[src/rtl/load_store_unit.sv]
// rtl/load_store_unit.sv - RV32I load/store sequencer; misaligned halfword/word accesses become byte beats
// Only WORD_WIDTH=32 is meaningful; byte lanes and extension are hard-wired for a 32-bit word.
`timescale 1ns/1ps
`ifndef ADDR_WIDTH
`define ADDR_WIDTH 32
`endif
`ifndef WORD_WIDTH
`define WORD_WIDTH 32
`endif

module load_store_unit #(
  parameter int ADDR_WIDTH = `ADDR_WIDTH,
  parameter int WORD_WIDTH = `WORD_WIDTH
) (
  input  logic                  clk,
  input  logic                  rst_n,
  input  logic                  reqValid,
  output logic                  reqReady,
  input  logic                  reqWrite,
  input  logic [2:0]            funct3,
  input  logic [ADDR_WIDTH-1:0] reqAddr,
  input  logic [WORD_WIDTH-1:0] reqData,
  output logic                  respValid,
  output logic [WORD_WIDTH-1:0] respData,
  output logic                  respErr,
  output logic                  memRead,
  output logic                  memWrite,
  output logic [1:0]            addrUnit,
  output logic [ADDR_WIDTH-1:0] memAddr,
  output logic [WORD_WIDTH-1:0] memDataIn,
  input  logic [WORD_WIDTH-1:0] memDataOut
);

  typedef enum logic [1:0] {S_IDLE, S_ACCESS, S_CAPTURE, S_DONE} state_t;

  localparam logic [ADDR_WIDTH-1:0] ADDR_ONE = {{(ADDR_WIDTH-1){1'b0}}, 1'b1};

  state_t      state;
  logic        op_write;
  logic        op_err;
  logic        op_split;
  logic [2:0]  op_f3;
  logic [1:0]  beat;
  logic [1:0]  last_beat;
  logic [31:0] st_data;
  logic [31:0] asm_data;

  logic [1:0]  req_size;
  logic        req_legal;
  logic        req_split;
  logic [1:0]  req_last;
  logic [1:0]  next_beat;
  logic [31:0] resp_ext;

  always_comb begin
    req_size  = funct3[1:0];
    req_legal = reqWrite ? (!funct3[2] && (funct3[1:0] != 2'b11))
                         : ((funct3[1:0] != 2'b11) && !(funct3[2] && funct3[1]));
    req_split = ((req_size == 2'b01) && reqAddr[0]) ||
                ((req_size == 2'b10) && (reqAddr[1:0] != 2'b00));
    req_last  = !req_split ? 2'd0 : ((req_size == 2'b01) ? 2'd1 : 2'd3);
    next_beat = beat + 2'd1;
  end

  assign reqReady  = (state == S_IDLE);
  assign respValid = (state == S_DONE);
  assign respErr   = (state == S_DONE) && op_err;
  assign memRead   = (state == S_ACCESS) && !op_write;
  assign memWrite  = (state == S_ACCESS) && op_write;

  always_comb begin
    resp_ext = asm_data;
    case (op_f3)
      3'b000:  resp_ext = {{24{asm_data[7]}}, asm_data[7:0]};
      3'b001:  resp_ext = {{16{asm_data[15]}}, asm_data[15:0]};
      3'b100:  resp_ext = {24'd0, asm_data[7:0]};
      3'b101:  resp_ext = {16'd0, asm_data[15:0]};
      default: resp_ext = asm_data;
    endcase
    respData = (state == S_DONE && !op_write && !op_err) ? resp_ext : '0;
  end

  always_ff @(posedge clk or negedge rst_n) begin
    if (!rst_n) begin
      state     <= S_IDLE;
      op_write  <= 1'b0;
      op_err    <= 1'b0;
      op_split  <= 1'b0;
      op_f3     <= 3'd0;
      beat      <= 2'd0;
      last_beat <= 2'd0;
      st_data   <= '0;
      asm_data  <= '0;
      addrUnit  <= 2'b00;
      memAddr   <= '0;
      memDataIn <= '0;
    end else begin
      case (state)
        S_IDLE: begin
          if (reqValid) begin
            op_write  <= reqWrite;
            op_f3     <= funct3;
            op_err    <= !req_legal;
            op_split  <= req_split;
            beat      <= 2'd0;
            last_beat <= req_last;
            st_data   <= reqData;
            asm_data  <= '0;
            if (!req_legal) begin
              state <= S_DONE;
            end else begin
              state     <= S_ACCESS;
              memAddr   <= reqAddr;
              addrUnit  <= req_split ? 2'b00 : req_size;
              memDataIn <= !reqWrite ? '0 :
                           (req_split ? {24'd0, reqData[7:0]} : reqData);
            end
          end
        end
        S_ACCESS: begin
          if (!op_write) begin
            state <= S_CAPTURE;
          end else if (beat == last_beat) begin
            state <= S_DONE;
          end else begin
            beat      <= next_beat;
            memAddr   <= memAddr + ADDR_ONE;
            memDataIn <= {24'd0, st_data[{next_beat, 3'b000} +: 8]};
          end
        end
        S_CAPTURE: begin
          // Split loads assemble one byte lane per beat; aligned loads take the native width.
          if (op_split) begin
            asm_data[{beat, 3'b000} +: 8] <= memDataOut[7:0];
          end else begin
            case (addrUnit)
              2'b00:   asm_data <= {24'd0, memDataOut[7:0]};
              2'b01:   asm_data <= {16'd0, memDataOut[15:0]};
              default: asm_data <= memDataOut;
            endcase
          end
          if (beat == last_beat) begin
            state <= S_DONE;
          end else begin
            beat    <= next_beat;
            memAddr <= memAddr + ADDR_ONE;
            state   <= S_ACCESS;
          end
        end
        S_DONE:  state <= S_IDLE;
        default: state <= S_IDLE;
      endcase
    end
  end

endmodule

[config.mk]
export PLATFORM = ihp-sg13g2
export DESIGN_NAME = load_store_unit
export DESIGN_NICKNAME = d
export VERILOG_FILES = /design/src/rtl/load_store_unit.sv
export SDC_FILE = /design/constraint.sdc
export NUM_CORES = 1
export LEC_CHECK = 0
export ABC_AREA = 1
export BUFFER_PORTS_ARGS = -buffer_cell sg13g2_buf_2
export CORE_UTILIZATION = 43
export DETAILED_ROUTE_END_ITERATION = 7
export GPL_TIMING_DRIVEN = 0
export PLACE_DENSITY = 0.68
export SLEW_MARGIN = 20
export SYNTH_ARGS = -nofsm -noshare
export SYNTH_HDL_FRONTEND = slang
export SYNTH_SLANG_ARGS = --single-unit
[constraint.sdc]
create_clock -name clk -period 7.4 [get_ports clk]
set_input_delay 0.37 -clock clk [delete_from_list [all_inputs] [get_ports clk]]
set_output_delay 0.37 -clock clk [all_outputs]
set_load 0.02 [all_outputs]
==> results.toml, run 1 <==
[clocking]
ctsResizeCount = 0
cts_root_buffer = "buf_8"
ctsHtreeMaxLevel = 5
clock_latency_ns = 0.37
cts.sink_count = 141
postCtsSetupBuffers = 0
clkTransAtPathRegs_ns = 0.03
cts_buffers = 49
hold_buffers = 0
cts_tree = "built"
cts_buffer_depth = 3

[power_and_ir_drop]
switching_share = 0.318
pwr-share-comb = 0.323
p_seq_frac = 0.430
p_leak_uw = 0.877
p_clk_frac = 0.247
p_int_uw = 2560
irDropWorstVdd_v = 0.00326
switchingPower_uw = 1190
p_per_area_nw_per_um2 = 223

[routing]
routed-via-count = 6941
routed.top_layer = "Metal4"
postRouteAntennaNets = 0
wirelength_metal2_um = 16900
wirelength_um = 34500
wl_metal3_um = 16600
avgViaCountPerCell = 5.93
wl_metal4_um = 964
drc = 0
drtIter0Drc = 367
firstDrtPassIters = 4
wire_per_inst_um = 29.5

[grt]
grt_pass1_vias = 7322
track_usage = 0.104
grt_max_degree = 17
grt_pass1_wl_um = 50500
antenna_found_initial = 0
overflow = 0

[sta]
worst_slew_pin_slew_ns = 0.432
hold_violations = 0
setup_viol = 0
fin_crit_sh = 0.417
fin_crit_ns = 3.09
slew_viol_final = 0
final.setup.tns_ns = 0
fmax_mhz = 324
fin_ws_ns = 4.31
drv_fanout = 1
rsz0062_at_grt = "false"
slew_headroom = 0.828
finClkSkew_ns = 0.00705

[worst_setup_path]
crit_path_max_fanout = 4
rr_startpoint = "memAddr[1]"
critPathKind = "flip-flop to flip-flop"
reg2reg_slack_ns = 4.31
start_kind = "flip-flop"
rr_worst_depth = 16
arrival_ns = 3.34
rr_endpoint = "memAddr[28]"
startpoint = "memAddr[1]"
worstPathRequired_ns = 7.65
critical_path.endpoint = "memAddr[28]"
crit_path_end_kind = "flip-flop"

[logic_synthesis]
ys_warn_count = 1
syn_area_sq_um = 12900
synth.distinct_cells = 24
synth.largest_area_cell = "dfrbpq_1"
synth_seq_cells = 141
synth_nets = 934
synthTopCellsByArea = "dfrbpq_1, o21ai_1, nand2_1"
syn_inst = 831
postSynthAreaPerCell_sq_um = 15.5
synth_top_area_share = 0.537
ys_seq_area_frac = 0.537

[die]
taps = 0
io-pin-count = 206
die_h_um = 208
coreArea_sq_um = 29300
start_util = 0.439
rows = 45
die_w_um = 208
fp.dieArea_sq_um = 43200

[layout]
syn2layout_area_growth_pct = 30.8
final_area_sq_um = 16800
n_antenna_cell = 0
finish.utilization = 0.574
nets = 1262
n_fill_cell = 1673
final_layout_size_suffix_gt1_frac = 0.226

[run_status]
violations = "max-fanout violations"
status = "finished with violations"

[worst_hold_path]
hp-class = "input pin to flip-flop"

[placed_design]
dp_hpwl_um = 27300
place_ws_ns = 4.37
gp_congestion = 0.544
dpl_cell_area_sq_um = 15200
io_buffers = 205

[flow_run]
maxCapViolCount = 0
[metrics by stage]
stage	hold slack [ns]	power, uW	instances
6_report	0.175	3750	1170
5_1_grt	0.157	3950	1170
4_1_cts	0.149	3760	1169
3_5_place_dp	0.283	2830	1107
3_3_place_gp	0.279	2730	1036
2_1_floorplan	0.268	2330	831
[cell usage after synthesis]
library cell / instances
dfrbpq_1: 141
o21ai_1: 135
inv_1: 114
nand2_1: 102
nor2_1: 65
a21oi_1: 64
a22oi_1: 51
buf_1: 48
nand3_1: 33
mux2_1: 24
xnor2_1: 11
a21o_1: 10
nand2b_1: 7
nor3_2: 6
nand4_1: 4
nor3_1: 3
a221oi_1: 2
and2_1: 2
nand2_2: 2
nand3b_1: 2
nor2b_1: 2
buf_4: 1
nand2b_2: 1
nor2_2: 1
[layout by cell type (no fill, tap or decap), types with 3 or more instances in the layout]
| cell type | instances |
|---|---|
| a21o_1 | 10 |
| a21oi_1 | 64 |
| a22oi_1 | 51 |
| buf_1 | 120 |
| buf_16 | 16 |
| buf_2 | 205 |
| buf_8 | 33 |
| dfrbpq_1 | 141 |
| inv_1 | 127 |
| mux2_1 | 24 |
| nand2_1 | 102 |
| nand2b_1 | 7 |
| nand3_1 | 33 |
| nand4_1 | 4 |
| nor2_1 | 65 |
| nor3_1 | 3 |
| nor3_2 | 6 |
| o21ai_1 | 135 |
| xnor2_1 | 11 |
[flip-flops by register name (all words and copies together), names as in the netlist]
name	count
asm_data	32
memAddr	32
memDataIn	32
st_data	32
op_f3	3
addrUnit	2
beat	2
last_beat	2
state	2
op_err	1
op_write	1
[power groups by stage]
| stage | clock network (uW) | registers (uW) | logic (uW) |
|---|---|---|---|
| after floorplan | 0 | 1660 | 673 |
| after global placement | 0 | 1620 | 1110 |
| after detailed placement | 0 | 1620 | 1210 |
| after CTS | 935 | 1620 | 1210 |
| after global routing | 974 | 1640 | 1340 |
| final | 928 | 1620 | 1210 |
[worst max-delay path, stage by stage (launching register included)]
cell      delay [ns]
dfrbpq_1        0.21
nand2_2         0.10
nor3_2          0.13
nand4_1         0.25
nor3_2          0.18
nand4_1         0.23
nor3_2          0.16
nand4_1         0.24
nor3_2          0.20
nand4_1         0.30
nor3_2          0.19
nand3_1         0.26
nor2_2          0.19
nand2_2         0.07
xnor2_1         0.10
o21ai_1         0.10
nand2_1         0.06
[cell type report]
cell class / instances / area [sq um] / area share
Inverter: 114 / 621 / 0.0369
Multi-Input combinational cell: 527 / 4960 / 0.295
Buffer: 49 / 363 / 0.0216
Clock buffer: 49 / 1500 / 0.0895
Timing Repair Buffer: 277 / 2380 / 0.142
Sequential cell: 141 / 6910 / 0.411
Clock inverter: 13 / 70.8 / 0.00421
[cells by family (layout without fill, tap and decap cells)]
logic type | count (synthesis) | count (layout) | synth area share
AO/OA/AOI/OAI | 262 | 262 | 0.196
flip-flops | 141 | 141 | 0.537
buffers and inverters | 163 | 502 | 0.0765
XOR/XNOR | 11 | 11 | 0.0124
multiplexers | 24 | 24 | 0.0339
AND/OR/NAND/NOR | 230 | 230 | 0.144
[layer usage]
layer,vias to the layer above,global-route usage
Metal1,3569,-
Metal2,3223,0.242
Metal3,149,0.179
Metal4,0,0.00298
Metal5,-,0
[worst min-delay path by stage]
| stage | startpoint | endpoint | cells after the start | slack (ns) |
|---|---|---|---|---|
| 6_report | memDataOut[2] | asm_data[2] | 3 | 0.17 |
| 5_1_grt | memDataOut[6] | asm_data[6] | 3 | 0.16 |
| 4_1_cts | memDataOut[2] | asm_data[2] | 3 | 0.15 |
| 3_5_place_dp | st_data[6] | st_data[6] | 2 | 0.28 |
| 3_3_place_gp | st_data[6] | st_data[6] | 2 | 0.28 |
| 2_1_floorplan | op_f3[2] | op_f3[2] | 2 | 0.27 |
(Power assumes the default switching activity.)
==> run 2: changes to the inputs <==
- clock period: 7.4 -> 3 ns (I/O delays scaled with it)
==> run 2 against run 1 <==
Against the previous run: the run still ends with max-fanout violations unresolved; sequential share of layout area decreased by 2.7 points; hold slack worse by 0.15 ns; die area unchanged; count of clock-buffer cells in the layout is the same; clock skew is essentially flat; cell area increased by 7.1%; fmax is 8.6% higher; critical endpoint is now memAddr[31]; combinational power increased to 2.5 times the previous value; clock power up 150%; final cell count grew 6.5%.
==> results.toml, run 2 (same netlist as run 1, synthesis figures left out) <==
[layout]
final_layout_size_suffix_gt1_frac = 0.214
final_common_cell = "buf_2"
syn2layout_area_growth_pct = 40.0
final_cell_mix = "buf_2, dfrbpq_1, o21ai_1"
finish.utilization = 0.614
nets = 1338
n_antenna_cell = 0

[clocking]
cts_buffers = 49
cts.sink_count = 141
ctsResizeCount = 0
clock_latency_ns = 0.37
ctsHtreeMaxLevel = 5
cts_tree = "built"
clkTransAtPathRegs_ns = 0.03
cts_root_buffer = "buf_8"
cts_buffer_depth = 3

[worst_hold_path]
hp-class = "input pin to flip-flop"

[sta]
worst_slew_pin_slew_ns = 0.436
fin_ws_ns = 0.157
final.setup.tns_ns = 0
setup_viol = 0
hold_violations = 0
fin_crit_sh = 0.948
slew_viol_final = 0
fin_crit_ns = 2.84
finClkSkew_ns = 0.00677
slew_headroom = 0.826
fmax_mhz = 352
drv_fanout = 1

[power_and_ir_drop]
p_clk_frac = 0.245
switching_share = 0.319
irDropWorstVdd_v = 0.00808
p_total_uw = 9350
switchingPower_uw = 2990
pwr-share-comb = 0.328
p_leak_uw = 0.837
p_per_area_nw_per_um2 = 519
p_int_uw = 6360
p_seq_frac = 0.426

[worst_setup_path]
critical-path-max-stage-delay_ns = 0.24
arrival_ns = 3.10
critPathKind = "flip-flop to flip-flop"
start_kind = "flip-flop"
path_cells = "nand2_2 -> nor3_2 -> nand4_1 -> buf_2 -> nor3_2 -> nand4_1 -> nor3_2 -> nand4_1 -> buf_2 -> nor3_2 -> nand4_1 -> nor3_2 -> nand3_1 -> buf_1 -> nor3_2 -> nand2_1 -> nand2_1 -> nand3_1 -> nand2_1 -> nand2_1"
crit_path_end_kind = "flip-flop"
slowest_stage = "nand4_1"
crit_path_max_fanout = 4
cp_common_cell = "nor3_2"
worstPathRequired_ns = 3.25

[placed_design]
io_buffers = 205
place_ws_ns = -0.0255
gp_congestion = 0.544
dp_hpwl_um = 27300

[routing]
wl_metal3_um = 16900
routed-via-count = 7388
firstDrtPassIters = 5
wirelength_um = 36400
drtIter0Drc = 421
avgViaCountPerCell = 5.93
wire_per_inst_um = 29.2
wirelength_metal2_um = 18000
wl_metal4_um = 1530
postRouteAntennaNets = 0
drc = 0
routed.top_layer = "Metal5"

[grt]
grt_max_degree = 17
track_usage = 0.110
antenna_found_initial = 0
overflow = 0
grt_pass1_wl_um = 53300
grt_pass1_vias = 7630

[run_status]
violations = "max-fanout violations"
status = "finished with violations"

[die]
die_w_um = 208
die_h_um = 208
start_util = 0.439
coreArea_sq_um = 29300
rows = 45
fp.dieArea_sq_um = 43200
taps = 0
io-pin-count = 206

[flow_run]
maxCapViolCount = 0
run 2: cell types whose count changed in the layout (fill, tap and decap cells not counted), sizes merged:
| cell | change |
|---|---|
| buf | +6 |
| dlygate4sd3 | +70 |
run 2: metal layers:
layer | track usage | up-vias
Metal1 | - | 3723
Metal4 | 0.00555 | 2
Metal2 | 0.260 | 3447
Metal3 | 0.182 | 216
Metal5 | 0 | -
run 2: repair_timing:
action,CTS,global route
setup endpoints to repair,4,6
hold buffers,70,0
endpoints found under the hold margin,94,0
pin swaps,1,4
setup buffers,1,5
run 2: cell type report:
type | instances | area, sq um
fill | 1555 | 11300
sequential | 141 | 6910
multi-input combinational | 527 | 4960
timing repair buffer | 353 | 3570
clock buffer | 49 | 1500
inverter | 114 | 621
buffer | 49 | 363
clock inverter | 13 | 70.8
run 2: worst paths after layout:
path                           startpoint            to  slack, ns  depth (start not counted)
max                            memAddr[1]   memAddr[31]       0.16                         20
min                        memDataOut[16]  asm_data[16]       0.03                          3
max reg2reg                    memAddr[1]   memAddr[31]       0.16                         20
min reg2reg                  asm_data[12]  asm_data[12]       0.29                          2
max in group asynchronous           rst_n    memAddr[5]       2.07                          5
min in group asynchronous           rst_n      state[0]       0.33                          3
run 2: metrics by stage:
step                      cell area (sq um)  std cells  hold WS, ns
after global routing                  18000       1246      0.00783
after global placement                14700       1036        0.279
final                                 18000       1246       0.0256
after detailed placement              15200       1107        0.283
after floorplan                       12900        831        0.247
after CTS                             18000       1240      0.00385
run 2: critical path: cells and delay by family (launching register included):
family,cells,cell delay [ns]
flops,1,0.21
simple gates,17,2.16
buf+inv,3,0.37
run 2: power by group through the flow:
| stage | Clock (uW) | Sequential [uW] | Combinational [uW] |
|---|---|---|---|
| after floorplan | 0 | 4090 | 1660 |
| after global placement | 0 | 4000 | 2740 |
| after detailed placement | 0 | 4000 | 2980 |
| after CTS | 2310 | 3990 | 3040 |
| after global routing | 2400 | 4040 | 3380 |
| final | 2290 | 3990 | 3070 |
==> run 3: changes to the inputs <==
--- a/config.mk
+++ b/config.mk
@@ -12,3 +12,3 @@
 export GPL_TIMING_DRIVEN = 0
-export PLACE_DENSITY = 0.68
+export PLACE_DENSITY_LB_ADDON = 0.05
 export SLEW_MARGIN = 20
--- a/constraint.sdc
+++ b/constraint.sdc
@@ -3,2 +3,2 @@
 set_output_delay 0.15 -clock clk [all_outputs]
-set_load 0.02 [all_outputs]
+set_load 0.01 [all_outputs]
==> run 3 against run 2 <==
Against the previous run: the run still ends with max-fanout violations unresolved; flip-flop and latch count unchanged; combinational power is 5% lower; final cell count hardly changed; clock power about the same; wire length decreased by 0.85%; hold slack worse by 0.014 ns; first-iteration DRC count shrank 15%; non-clock buffer count fell by 1; via count decreased by 1.4%; power decreased by 1.6%; utilization is essentially flat; highest routed layer is now Metal4.
==> results.toml, run 3 (same netlist as run 1, synthesis figures left out) <==
[run_status]
status = "finished with violations"
violations = "max-fanout violations"

[routing]
wire_per_inst_um = 29.0
firstDrtPassIters = 5
routed-via-count = 7288
wirelength_um = 36100
drc = 0
postRouteAntennaNets = 0
avgViaCountPerCell = 5.85
drtIter0Drc = 357

[grt]
grt_max_degree = 17
antenna_found_initial = 0
grt_pass1_vias = 7631
grt_pass1_wl_um = 53700
track_usage = 0.111
overflow = 0

[layout]
final_cell_mix = "buf_2, dfrbpq_1, o21ai_1"
layout.cells.non_filler = 1245
syn2layout_area_growth_pct = 40.0
final_common_cell = "buf_2"
n_antenna_cell = 0
final_layout_size_suffix_gt1_frac = 0.214
nets = 1337
finish.utilization = 0.614

[worst_setup_path]
path_cells = "nand2_2 -> nor3_2 -> nand4_1 -> buf_2 -> nor3_2 -> nand4_1 -> nor3_2 -> nand4_1 -> buf_4 -> nor3_2 -> nand4_1 -> nor3_2 -> nand3_1 -> nor2_2 -> nand2_2 -> xnor2_1 -> o21ai_1 -> nand2_1"
slowest_stage = "nand4_1"
rr_worst_depth = 18
crit_path_max_fanout = 4
critical_path.endpoint = "memAddr[28]"
arrival_ns = 3.05
reg2reg_slack_ns = 0.19
crit_path_end_kind = "flip-flop"
worstPathRequired_ns = 3.25
rr_endpoint = "memAddr[28]"
crit_family = "simple AND/OR/NAND/NOR gates"
critical-path-max-stage-delay_ns = 0.22
crit_buf_inv = 2
start_kind = "flip-flop"
cp_common_cell = "nor3_2"
startpoint = "memAddr[1]"
rr_startpoint = "memAddr[1]"
cp_num_cells = 18
critPathKind = "flip-flop to flip-flop"

[die]
coreArea_sq_um = 29300
io-pin-count = 206
fp.dieArea_sq_um = 43200
start_util = 0.439
rows = 45
die_w_um = 208
die_h_um = 208
taps = 0

[sta]
finClkSkew_ns = 0.00633
worst_slew_pin_slew_ns = 0.493
slew_viol_final = 0
rsz0062_at_grt = "false"
drv_fanout = 1
fin_crit_sh = 0.935
slew_headroom = 0.804
fin_crit_ns = 2.81
setup_viol = 0
fmax_mhz = 356
fin_ws_ns = 0.194
hold_violations = 0

[clocking]
cts_root_buffer = "buf_8"
cts_buffer_depth = 3
clkTransAtPathRegs_ns = 0.03
cts_buffers = 49
clock_latency_ns = 0.37
ctsHtreeMaxLevel = 5
cts_tree = "built"
cts.sink_count = 141

[placed_design]
gp_congestion = 0.538
dp.cells = 1108
dp_hpwl_um = 27400
place_ws_ns = -0.0195
io_buffers = 205

[worst_hold_path]
hp-class = "input pin to flip-flop"

[power_and_ir_drop]
p_leak_uw = 0.833
irDropWorstVdd_v = 0.00599
p_per_area_nw_per_um2 = 511

[flow_run]
maxCapViolCount = 0
==> run 3: how the worst min path moves through the flow <==
| stage | start | endpoint | slack [ns] | cells after the start |
|---|---|---|---|---|
| 2_1_floorplan | rst_n | addrUnit[0] | 0.25 | 0 |
| 3_3_place_gp | asm_data[20] | asm_data[20] | 0.28 | 2 |
| 3_5_place_dp | op_f3[2] | op_f3[2] | 0.28 | 2 |
| 4_1_cts | memDataOut[8] | asm_data[8] | 0.0004 | 3 |
| 5_1_grt | memDataOut[22] | asm_data[22] | 0.006 | 3 |
| 6_report | reqData[7] | st_data[7] | 0.01 | 3 |
==> run 3: timing repair <==
action,CTS,global route
hold buffers,69,1
gates resized for setup,0,0
endpoints found under the setup margin,3,5
setup buffers,1,4
pin swaps,1,3
hold endpoints to repair,94,1
gates cloned,0,0
==> run 3: worst reg2reg max path: stages, from the launching register on <==
cell	delay (ns)
dfrbpq_1	0.20
nand2_2	0.09
nor3_2	0.14
nand4_1	0.14
buf_2	0.12
nor3_2	0.13
nand4_1	0.22
nor3_2	0.18
nand4_1	0.15
buf_4	0.11
nor3_2	0.14
nand4_1	0.20
nor3_2	0.17
nand3_1	0.22
nor2_2	0.16
nand2_2	0.07
xnor2_1	0.10
o21ai_1	0.09
nand2_1	0.06
==> run 3: layer usage <==
layer   vias up  GRT usage  wire, um
Metal1     3722          -         -
Metal5        -          0         0
Metal3      156      0.185     17000
Metal4        0    0.00349      1250
Metal2     3410      0.263     17800
==> run 3: layout make-up <==
class | instances | area, sq um
Multi-Input combinational cell | 527 | 4960
Buffer | 49 | 363
Fill cell | 1565 | 11300
Clock inverter | 13 | 70.8
Sequential cell | 141 | 6910
Timing Repair Buffer | 352 | 3570
Inverter | 114 | 621
Clock buffer | 49 | 1500
==> run 3: per-stage QoR <==
stage / power [uW] / instance area [sq um] / setup TNS [ns] / hold WS (ns)
3_3_place_gp: 6660 / 14700 / 0 / 0.280
6_report: 9200 / 18000 / 0 / 0.0115
2_1_floorplan: 5620 / 12900 / 0 / 0.247
5_1_grt: 9710 / 18000 / 0 / 0.00645
4_1_cts: 9210 / 17900 / 0 / 0.000418
3_5_place_dp: 6860 / 15200 / -0.0195 / 0.282
==> run 3: where the power goes <==
group | switching, uW | internal (uW)
registers | 320 | 3670
logic | 1820 | 1100
clock network | 701 | 1590
